`config.mk`:
```
export PLATFORM = ihp-sg13g2
export DESIGN_NAME = product_accumulator
export DESIGN_NICKNAME = d
export VERILOG_FILES = /design/src/rtl/product_accumulator.sv
export SDC_FILE = /design/constraint.sdc
export NUM_CORES = 1
export LEC_CHECK = 0
export ABC_AREA = 1
export BUFFER_PORTS_ARGS = -buffer_cell sg13g2_buf_2
export CORE_MARGIN = 24
export CORE_UTILIZATION = 57
export DETAILED_ROUTE_END_ITERATION = 10
export PLACE_DENSITY = 0.84
export SLEW_MARGIN = 10
export SYNTH_ARGS = -nofsm -noshare
export SYNTH_HDL_FRONTEND = slang
export SYNTH_SLANG_ARGS = --single-unit
```
`constraint.sdc`:
```
create_clock -name clk -period 2.5 [get_ports clk]
set_clock_uncertainty 0.05 [all_clocks]
set_input_delay 0.5 -clock clk [delete_from_list [all_inputs] [get_ports clk]]
set_output_delay 0.5 -clock clk [all_outputs]
set_load 0.1 [all_outputs]
```
`src/rtl/product_accumulator.sv`:
```
// Group accumulator for the multiplier product stream: sums `len` consecutive
// unsigned products with saturation and presents each total on a valid/ready port.
module product_accumulator #(
  parameter int unsigned IN_W  = 16,
  parameter int unsigned ACC_W = 24,
  parameter int unsigned CNT_W = 8
) (
  input  logic             clk,
  input  logic             rst,
  input  logic             in_valid,
  output logic             in_ready,
  input  logic [IN_W-1:0]  in_data,
  input  logic [CNT_W-1:0] len,
  output logic             out_valid,
  input  logic             out_ready,
  output logic [ACC_W-1:0] out_data,
  output logic             out_ovf,
  output logic             busy
);

  localparam int unsigned SUM_W = ACC_W + 1;

  typedef enum logic [1:0] {
    IDLE = 2'd0,
    ACC  = 2'd1,
    DONE = 2'd2
  } state_t;

  state_t           state;
  logic [ACC_W-1:0] acc;
  logic [CNT_W-1:0] cnt;
  logic [CNT_W-1:0] target;
  logic             ovf;

  logic             accept_c;
  logic [SUM_W-1:0] sum_c;
  logic [CNT_W-1:0] cnt_inc_c;

  // One extra bit on the sum exposes the carry used for saturation.
  always_comb begin
    accept_c  = in_valid && in_ready;
    sum_c     = {1'b0, acc} + SUM_W'(in_data);
    cnt_inc_c = cnt + CNT_W'(1);
  end

  // State, datapath and handshake flags all update together so the outputs
  // come straight from flops.
  always_ff @(posedge clk or negedge rst) begin
    if (!rst) begin
      state     <= IDLE;
      acc       <= '0;
      cnt       <= '0;
      target    <= '0;
      ovf       <= 1'b0;
      in_ready  <= 1'b1;
      busy      <= 1'b0;
      out_valid <= 1'b0;
    end else begin
      case (state)
        IDLE: begin
          if (accept_c) begin
            acc    <= ACC_W'(in_data);
            cnt    <= CNT_W'(1);
            target <= (len == '0) ? CNT_W'(1) : len;
            ovf    <= 1'b0;
            busy   <= 1'b1;
            // len of 0 or 1 is a single-beat group
            if (len <= CNT_W'(1)) begin
              state     <= DONE;
              in_ready  <= 1'b0;
              out_valid <= 1'b1;
            end else begin
              state <= ACC;
            end
          end
        end
        ACC: begin
          if (accept_c) begin
            if (sum_c[ACC_W]) begin
              acc <= '1;
              ovf <= 1'b1;
            end else begin
              acc <= sum_c[ACC_W-1:0];
            end
            cnt <= cnt_inc_c;
            if (cnt_inc_c == target) begin
              state     <= DONE;
              in_ready  <= 1'b0;
              out_valid <= 1'b1;
            end
          end
        end
        DONE: begin
          if (out_ready) begin
            state     <= IDLE;
            in_ready  <= 1'b1;
            busy      <= 1'b0;
            out_valid <= 1'b0;
          end
        end
        default: begin
          state     <= IDLE;
          in_ready  <= 1'b1;
          busy      <= 1'b0;
          out_valid <= 1'b0;
        end
      endcase
    end
  end

  assign out_data = acc;
  assign out_ovf  = ovf;

endmodule

```
==> results of run 1 <==
-- per-layer routing --
layer / up-vias / part of all wire [%]
Metal1: 1509 / -
Metal2: 1214 / 56
Metal3: 64 / 40
Metal4: 3 / 3.4
Metal5: - / 0.30
-- sequential cells by signal (all words and copies together) (netlist names) --
name / flops
state: 2
out_data: 24
out_ovf: 1
cnt: 8
out_valid: 1
target: 8
busy: 1
in_ready: 1
-- kinds of logic (layout without fill, tap and decap cells) --
logic type                count (synthesis)  in the layout
xor gates and xnor gates                 28             28
AOI/OAI and AO/OA                        57             57
DFF                                      46             46
buffers and inverters                    59            136
muxes                                     4              4
and+or+nand+nor                         225            225
-- worst min-delay path by stage --
stage	start	to	slack, ns	cells past startpoint
6_report	out_valid$_DFFE_PN0P_	out_valid$_DFFE_PN0P_	0.24	2
5_1_grt	out_ovf$_DFFE_PN0P_	out_ovf$_DFFE_PN0P_	0.27	2
4_1_cts	out_valid$_DFFE_PN0P_	out_valid$_DFFE_PN0P_	0.24	2
3_5_place_dp	out_valid$_DFFE_PN0P_	out_valid$_DFFE_PN0P_	0.23	2
3_3_place_gp	in_ready$_DFFE_PN1P_	in_ready$_DFFE_PN1P_	0.23	2
2_1_floorplan	in_ready$_DFFE_PN1P_	in_ready$_DFFE_PN1P_	0.22	2
-- synthesized netlist by cell type --
master / count / area [um2]
nand2b_1: 25 / 227
a21o_1: 1 / 12.7
inv_1: 47 / 256
nand2_2: 14 / 152
a21oi_1: 27 / 245
buf_8: 1 / 23.6
buf_2: 1 / 9.07
and2_1: 2 / 18.1
xor2_1: 12 / 174
nand3_1: 28 / 254
nand4_1: 2 / 21.8
nand3b_1: 1 / 12.7
nand2_1: 123 / 893
xnor2_1: 16 / 232
nor2_2: 3 / 32.7
nor3_1: 3 / 27.2
a22oi_1: 2 / 21.7
buf_1: 7 / 50.8
nor4_1: 2 / 21.8
nor2_1: 22 / 160
dfrbpq_1: 46 / 2250
o21ai_1: 27 / 245
buf_4: 1 / 14.5
inv_2: 2 / 14.5
mux2_1: 4 / 72.6
-- power breakdown --
part / internal [W] / total [W] / switching, W
Combinational: 0.000525 / 0.00169 / 0.00117
Sequential: 0.00136 / 0.00150 / 0.000146
Clock: 0.000135 / 0.000293 / 0.000159
-- final cells by class --
cell class                 instances  share of cell area, %
inverter                          49                   4.40
clock inverter                     2                  0.177
multi-input combinational        314                   46.0
sequential                        46                   36.7
clock buffer                       9                   2.13
timing repair buffer              76                   10.6
-- critical path, cell delays in order --
cell and delay (ns):
buf_2 0.07, nand2_2 0.06, o21ai_1 0.14, nand2_1 0.09
nand2_2 0.06, nand2_2 0.05, nand2_2 0.05, nand2_2 0.06
nand2_2 0.04, nand3_1 0.09, nand2_1 0.06, nand3_1 0.10
nand2_2 0.06, nand2_2 0.05, nand2_2 0.04, nand2_2 0.05
nand2_2 0.04, nand2_2 0.05, nand2_2 0.05, nand4_1 0.19
buf_1 0.20, nand3_1 0.07, nand2_1 0.05, nand2_1 0.04
-- through the flow --
step	cell area [um2]	hold slack, ns
global route	6140	0.272
detailed placement	6000	0.234
global placement	6000	0.228
finish	6140	0.242
CTS	6140	0.242
floorplan	5450	0.216
==> reports/results.ini, run 1 <==
[synthesis]
synth-seq-cells=46
avgSynthCellArea_um2=13.0
synth_comb_area_leader=simple AND/OR/NAND/NOR gates
yosys.area_share.simple_pct=33.4
synth_xor_area_share_pct=7.46
synth_cell_types=25
synth.area.mux_share_pct=1.33
syn_area_um2=5450
synth-compound-area-share_pct=9.63
syn_nets=447
yosysWarnings=1
synth_cells=419
yosysSeqAreaShare_pct=41.4

[timing]
period_share_pct=87.5
tns_ns=0
tightest_slew_ns=0.330
slew_violations=0
fmax_mhz=457
finalHoldViolCount=0
setup_ws_ns=0.312
drv_fanout=0
rsz0062_at_grt=false
slew_headroom_pct=86.8
finalSetupViolCount=0
fin_crit_ns=2.19

[power]
pwr_density_cell_nw_per_um2=568
peakVddDrop_mv=8.28
p_total_w=0.00349
leakage_nw=220

[final_layout]
n_antenna_cell=0
fin_nets=524
post-route-util_pct=66.7
drive_above_1_share_pct=16.9
multi_input_area_um2=2820
seqCellArea_um2=2250
instances_no_fill=496
area_delta_synth_final_pct=12.8
fillers=496
final_cell_mix=nand2_1 (123), buf_2 (56), inv_1 (49), dfrbpq_1 (46), nand3_1 (28)
final_common_cell=nand2_1

[global_route]
grt_pass1_vias=2889
grtUsagemetal2_pct=19.2
antenna_found_initial=0
grt_usage_pct=7.06
top_usage_layer=Metal2
grt_max_degree=9
grt_pass1_wl_um=17500
metal3_usage_pct=10.1
grt_remaining_overflow=0
use_metal4_pct=0

[detailed_routing]
wl_per_cell_um=21.3
wl_metal4_um=362
wl_metal3_um=4270
dr.pass1.iters=4
wirelength_um=10600
drt-metal2-wl_um=5910
via_count=2790
viasPerCell=5.63
drc_errors=0
antenna_left=0
drtIter0Drc=222

[clocking]
clk_pin_slew_ns=0.05
cts_setup_buffers=0
cts.sinks=46
clk_latency_ns=0.23
h-tree-depth=3
cts_tree=built
cts_buffer_depth=2
numCtsBuffers=9
cts_resized=0
cts_hold_buf=0
cts_root_buf=buf_4

[placed_design]
place_inst=485
dp_slack_ns=0.0985
gp_congestion=0.496
hpwl_um=8580
port_buffers=55

[setup_path]
endpoint_kind=register
r2r_slack_ns=0.40
worstReg2RegEnd=out_data[10]$_DFFE_PN0P_
rr_startpoint=out_data[0]$_DFFE_PN0P_
path_max_fanout=8
r2r_cells=23
cp-endpoint=out_data[10]$_DFFE_PN0P_
worstSetupPathType=input port to register
worstPathArrival_ns=2.25
startpoint=in_data[0]
crit_required_ns=2.56
startpoint_type=input port

[floorplanning]
die_x_um=146
dieArea_um2=21200
ioPinCount=56
rows=25
fp.coreArea_um2=9210
taps=0
start_util_pct=59.1
dieHeight_um=146

[worst_hold_path]
hold_path_class=register to register

[status]
outcome=complete, no violations

[run]
maxCapViolations=0

Power figures use the tool's default switching activity.
==> inputs of run 2 (changes only) <==
--- a/config.mk
+++ b/config.mk
@@ -8,9 +8,10 @@
 export ABC_AREA = 1
 export BUFFER_PORTS_ARGS = -buffer_cell sg13g2_buf_2
 export CORE_MARGIN = 24
-export CORE_UTILIZATION = 57
+export CORE_UTILIZATION = 58
+export CTS_BUF_LIST = sg13g2_buf_8
 export DETAILED_ROUTE_END_ITERATION = 10
-export PLACE_DENSITY = 0.84
+export PLACE_DENSITY = 0.85
 export SLEW_MARGIN = 10
 export SYNTH_ARGS = -nofsm -noshare
 export SYNTH_HDL_FRONTEND = slang
==> run 2 against run 1 <==
Against the previous run:
- sequential share of layout area shrank 0.72 points
- highest routed layer unchanged
- design area rose by 2.0%
- setup slack got worse by 0.0059 ns
- combinational power is essentially flat
- worst hold slack improved by 0.00062 ns
- sequential power about the same
- register-to-register slack gained 0.05 ns
- clock power rose by 53%
==> reports/results.ini, run 2 (same netlist as run 1, synthesis figures left out) <==
[placed_design]
port_buffers=55  ; unchanged
dp_slack_ns=0.0744  ; -0.0241 ns
hpwl_um=8560  ; -0.18%
gp_congestion=0.511  ; +2.9%

[global_route]
grt_remaining_overflow=0  ; unchanged
antenna_found_initial=0  ; unchanged
grt_pass1_wl_um=17000  ; -2.6%
grt_pass1_vias=2849  ; -1.4%
grt_max_degree=9  ; unchanged
grt_usage_pct=6.92  ; -0.14 points

[setup_path]
r2r_slack_ns=0.45  ; +0.05 ns
crit_top_cell=nand2_2
worstReg2RegEnd=out_data[15]$_DFFE_PN0P_
worstSetupPathType=input port to register
worstPathArrival_ns=2.20  ; -0.05 ns
crit_required_ns=2.50  ; -0.06 ns
r2r_cells=24  ; +4.3%
rr_startpoint=out_data[0]$_DFFE_PN0P_
path_max_fanout=5  ; -3
endpoint_kind=register
slowest_stage=o21ai_1
critPathMaxStageDelay_ns=0.14  ; -0.06 ns
startpoint_type=input port

[clocking]
clk_pin_slew_ns=0.03  ; -0.02 ns
h-tree-depth=3  ; unchanged
clk_latency_ns=0.17  ; -0.06 ns
cts_hold_buf=0  ; unchanged
cts.sinks=46  ; unchanged
cts_resized=0  ; unchanged
cts_tree=built
numCtsBuffers=9  ; unchanged
cts_root_buf=buf_8
cts_buffer_depth=2  ; unchanged

[timing]
slew_headroom_pct=87.0  ; +0.19 points
fmax_mhz=456  ; -0.27%
slew_violations=0  ; unchanged
rsz0062_at_grt=false
drv_fanout=0  ; unchanged
setup_ws_ns=0.306  ; -0.00587 ns
tns_ns=0  ; unchanged
finalSetupViolCount=0  ; unchanged
tightest_slew_ns=0.326  ; -0.00486 ns
fin_crit_ns=2.19  ; +0.00587 ns
finalHoldViolCount=0  ; unchanged
period_share_pct=87.8  ; +0.23 points

[detailed_routing]
drc_errors=0  ; unchanged
wl_metal3_um=4530  ; +6.3%
wl_metal4_um=451  ; +25%
drt-metal2-wl_um=5360  ; -9.4%
dr.pass1.iters=4  ; unchanged
drtIter0Drc=189  ; -15%
wirelength_um=10400  ; -1.9%
wl_per_cell_um=20.7  ; -2.7%
viasPerCell=5.66  ; +0.69%
via_count=2832  ; +1.5%
antenna_left=0  ; unchanged

[final_layout]
area_delta_synth_final_pct=15.1
n_antenna_cell=0  ; unchanged
largest_reg_flops=24  ; unchanged
final_cell_mix=nand2_1 (123), buf_2 (55), inv_1 (49), dfrbpq_1 (46), nand3_1 (28)
fillers=431  ; -13%
final_common_cell=nand2_1
fin_nets=528  ; +0.76%
drive_above_1_share_pct=17.0  ; +0.065 points

[power]
pwr_density_cell_nw_per_um2=583  ; +2.7%
leakage_nw=191  ; -13%
peakVddDrop_mv=6.19  ; -25%

[floorplanning]
fp.coreArea_um2=8750  ; -4.9%
dieHeight_um=145  ; -0.58%
start_util_pct=62.2  ; +3.1 points
ioPinCount=56  ; unchanged
rows=24  ; -4.0%
dieArea_um2=21000  ; -1.2%
taps=0  ; unchanged
die_x_um=145  ; -0.58%

[worst_hold_path]
hold_path_class=register to register
min_delay_path_depth=2  ; unchanged
min-delay-start=out_valid$_DFFE_PN0P_
hold_path_end=out_valid$_DFFE_PN0P_

[status]
outcome=complete, no violations

[run]
maxCapViolations=0  ; unchanged

==> run 2: cell types whose count changed in the layout (fill, tap and decap cells not counted) <==
cell / change
buf_1: +3
buf_2: -1
buf_4: -7
buf_8: +9
==> run 2: how the worst max path moves through the flow <==
stage / start / end / slack [ns] / cells after the start
2_1_floorplan: out_data[0]$_DFFE_PN0P_ / out_data[15]$_DFFE_PN0P_ / 0.35 / 24
3_3_place_gp: in_data[0] / out_data[4]$_DFFE_PN0P_ / 0.18 / 24
3_5_place_dp: in_data[0] / out_data[5]$_DFFE_PN0P_ / 0.07 / 24
4_1_cts: in_data[0] / out_data[15]$_DFFE_PN0P_ / 0.24 / 24
5_1_grt: in_data[0] / out_data[15]$_DFFE_PN0P_ / 0.13 / 25
6_report: in_data[0] / out_data[15]$_DFFE_PN0P_ / 0.31 / 25
==> run 2: through the flow <==
| stage | util, % | total power, W | hold WS (ns) | area (um2) | cells |
|---|---|---|---|---|---|
| 2_1_floorplan | - | 0.00284 | 0.216 | 5450 | 419 |
| 3_3_place_gp | 68.9 | 0.00316 | 0.229 | 6030 | 488 |
| 3_5_place_dp | 68.9 | 0.00321 | 0.234 | 6030 | 488 |
| 4_1_cts | 71.4 | 0.00367 | 0.243 | 6250 | 499 |
| 5_1_grt | 71.6 | 0.00387 | 0.262 | 6270 | 500 |
| 6_report | 71.6 | 0.00366 | 0.242 | 6270 | 500 |
==> run 2: power breakdown <==
group          switching (W)  internal (W)  total, W
registers           0.000147       0.00136   0.00151
clock network       0.000182      0.000267  0.000449
logic                0.00117      0.000527   0.00170
==> run 2: area by class of cell <==
type | count | area, um2 | share of cell area (%)
Clock buffer | 9 | 212 | 3.39
Sequential cell | 46 | 2250 | 36.0
Timing Repair Buffer | 80 | 695 | 11.1
Inverter | 49 | 270 | 4.32
Clock inverter | 2 | 10.9 | 0.174
Multi-Input combinational cell | 314 | 2820 | 45.1
==> run 2: metal layers <==
| metal | track usage (%) | vias to the layer above | share of wire (%) |
|---|---|---|---|
| Metal1 | - | 1520 | - |
| Metal2 | 17.6 | 1229 | 52 |
| Metal3 | 10.9 | 80 | 44 |
| Metal4 | 0 | 3 | 4.3 |
| Metal5 | 0 | - | 0.23 |
==> run 2: what timing repair did <==
item,4_1_cts,5_1_grt
setup endpoints to repair,0,3
setup buffers,0,1
hold endpoints to repair,0,0
==> run 2: critical path, delay by kind of cell <==
kind	cells	cell delay, ns
and+or+nand+nor	21	1.24
buffers and inverters	3	0.30
AOI/OAI and AO/OA	1	0.14
==> inputs of run 3 (changes only) <==
--- a/config.mk
+++ b/config.mk
@@ -7,8 +7,11 @@
 export LEC_CHECK = 0
 export ABC_AREA = 1
 export BUFFER_PORTS_ARGS = -buffer_cell sg13g2_buf_2
+export CAP_MARGIN = 10
+export CELL_PAD_IN_SITES_DETAIL_PLACEMENT = 1
+export CELL_PAD_IN_SITES_GLOBAL_PLACEMENT = 1
 export CORE_MARGIN = 24
-export CORE_UTILIZATION = 58
+export CORE_UTILIZATION = 44
 export CTS_BUF_LIST = sg13g2_buf_8
 export DETAILED_ROUTE_END_ITERATION = 10
 export PLACE_DENSITY = 0.85
==> run 3 against run 2 <==
Against the previous run:
- cell count down 0.60%
- sequential power hardly changed
- utilization down 18 points
- worst hold slack lost 0.0032 ns
- combinational power about the same
- clock-buffer cell count stayed put
- clock power rose by 1%
- setup slack worse by 0.093 ns
- critical endpoint unchanged
==> reports/results.ini, run 3 (same netlist as run 1, synthesis figures left out) <==
[run]
maxCapViolations=0  ; unchanged

[setup_path]
endpoint_kind=register
path_cells=buf_2 -> nand2_2 -> o21ai_1 -> nand2_1 -> nand2_2 -> nand2_2 -> nand2_2 -> nand2_2 -> nand2_2 -> nand3_1 -> nand2_1 -> nand3_1 -> nand2_2 -> nand2_2 -> nand2_2 -> nand2_2 -> nand2_2 -> nand2_2 -> nand2_2 -> nand4_1 -> buf_4 -> nand3_1 -> nand2_1 -> nand2_1
r2r_slack_ns=0.36  ; -0.09 ns
path_max_fanout=8  ; +3
r2r_cells=23  ; -4.2%
critPathMaxStageDelay_ns=0.26  ; +0.12 ns
cp_num_cells=24  ; -4.0%
cp.buffers_inverters=2  ; -1
worstSetupPathType=input port to register
crit_required_ns=2.51  ; about the same
worstPathArrival_ns=2.29  ; +0.09 ns
worstReg2RegEnd=out_data[15]$_DFFE_PN0P_
critPathTopFamily=simple AND/OR/NAND/NOR gates
crit_top_cell=nand2_2
slowest_stage=nand4_1
startpoint=in_data[0]
rr_startpoint=out_data[0]$_DFFE_PN0P_
cp-endpoint=out_data[15]$_DFFE_PN0P_
startpoint_type=input port

[clocking]
cts_tree=built
cts_hold_buf=0  ; unchanged
cts_setup_buffers=0  ; unchanged
cts_buffer_depth=2  ; unchanged
clk_latency_ns=0.18  ; about the same
cts.sinks=46  ; unchanged
cts_root_buf=buf_8
h-tree-depth=3  ; unchanged
numCtsBuffers=9  ; unchanged
clk_pin_slew_ns=0.03  ; about the same
cts_resized=0  ; unchanged

[floorplanning]
ioPinCount=56  ; unchanged
dieArea_um2=25400  ; +21%
die_x_um=159  ; +9.9%
dieHeight_um=159  ; +9.9%
taps=0  ; unchanged
rows=28  ; +17%
start_util_pct=46.4  ; -16 points
fp.coreArea_um2=11700  ; +34%

[final_layout]
n_antenna_cell=0  ; unchanged
area_delta_synth_final_pct=14.7
fin_nets=525  ; -0.57%
multi_input_area_um2=2820  ; unchanged
drive_above_1_share_pct=17.1  ; +0.10 points
fillers=893  ; +110%
final_common_cell=nand2_1
post-route-util_pct=53.2  ; -18 points
largest_reg_flops=24  ; unchanged
final_cell_mix=nand2_1 (123), buf_2 (55), inv_1 (49), dfrbpq_1 (46), nand3_1 (28)
seqCellArea_um2=2250  ; unchanged

[timing]
finalHoldViolCount=0  ; unchanged
period_share_pct=91.5  ; +3.7 points
fin_crit_ns=2.29  ; +0.0933 ns
drv_fanout=0  ; unchanged
slew_violations=0  ; unchanged
finalSetupViolCount=0  ; unchanged
fmax_mhz=437  ; -4.1%
tns_ns=0  ; unchanged
tightest_slew_ns=0.418  ; +0.0922 ns
slew_headroom_pct=83.3  ; -3.7 points
rsz0062_at_grt=false

[detailed_routing]
wl_per_cell_um=23.5  ; +13%
wirelength_um=11700  ; +13%
viasPerCell=5.72  ; +0.92%
drc_errors=0  ; unchanged
antenna_left=0  ; unchanged
via_count=2841  ; +0.32%
dr.pass1.iters=4  ; unchanged
drtIter0Drc=127  ; -33%

[global_route]
grt_remaining_overflow=0  ; unchanged
grt_max_degree=9  ; unchanged
antenna_found_initial=0  ; unchanged
grt_usage_pct=6.55  ; -0.37 points
grt_pass1_vias=3104  ; +9.0%
grt_pass1_wl_um=19400  ; +14%

[power]
leakage_nw=315  ; +65%
pwr_density_cell_nw_per_um2=589  ; +0.99%
peakVddDrop_mv=6.14  ; -0.80%

[status]
outcome=complete, no violations

[placed_design]
hpwl_um=9520  ; +11%
port_buffers=55  ; unchanged
gp_congestion=0.512  ; +0.12%

[worst_hold_path]
hold_path_class=register to register

-- run 3: changes by cell type in the layout (fill, tap and decap cells not counted), sizes merged --
cell  change
buf       -3
-- run 3: how the worst min path moves through the flow --
stage	startpoint	to	slack (ns)	depth (start not counted)
3_3_place_gp	cnt[5]$_DFFE_PN0P_	cnt[5]$_DFFE_PN0P_	0.23	2
3_5_place_dp	cnt[5]$_DFFE_PN0P_	cnt[5]$_DFFE_PN0P_	0.24	2
6_report	out_valid$_DFFE_PN0P_	out_valid$_DFFE_PN0P_	0.24	2
4_1_cts	out_valid$_DFFE_PN0P_	out_valid$_DFFE_PN0P_	0.24	2
5_1_grt	cnt[5]$_DFFE_PN0P_	cnt[5]$_DFFE_PN0P_	0.27	2
2_1_floorplan	in_ready$_DFFE_PN1P_	in_ready$_DFFE_PN1P_	0.22	2
-- run 3: final cells by class --
type,instances,area share (%)
flip-flops and latches,46,36.1
multi-input cells,314,45.2
inverters,49,4.33
clock buffers,9,3.40
repair buffers,77,10.8
clock inverters,2,0.174
-- run 3: worst reg2reg max path, stage delays in order (launching register included) --
cell and delay [ns]:
dfrbpq_1 0.23, nand2_2 0.08, o21ai_1 0.14, nand2_1 0.09
nand2_2 0.05, nand2_2 0.05, nand2_2 0.05, nand2_2 0.06
nand2_2 0.04, nand3_1 0.09, nand2_1 0.07, nand3_1 0.09
nand2_2 0.06, nand2_2 0.05, nand2_2 0.05, nand2_2 0.05
nand2_2 0.04, nand2_2 0.05, nand2_2 0.05, nand4_1 0.26
buf_4 0.18, nand3_1 0.05, nand2_1 0.06, nand2_1 0.04
-- run 3: metal layers --
layer	GRT usage (%)	wire, um
Metal5	0	0
Metal4	0	125
Metal3	10.3	5290
Metal2	16.6	6270
-- run 3: power by group --
group          total, W  switching [W]  internal (W)
clock          0.000454       0.000187      0.000267
sequential      0.00151       0.000150       0.00136
combinational   0.00171        0.00119      0.000525
total           0.00368        0.00152       0.00215
-- run 3: stage by stage --
step	setup WS (ns)	std cells	hold slack (ns)	power [W]	instance area, um2
2_1_floorplan	0.350	419	0.216	0.00284	5450
3_3_place_gp	0.110	486	0.227	0.00319	6020
3_5_place_dp	0.0489	486	0.236	0.00324	6020
4_1_cts	0.232	497	0.245	0.00371	6240
5_1_grt	0.0194	497	0.266	0.00391	6240
6_report	0.213	497	0.239	0.00368	6240
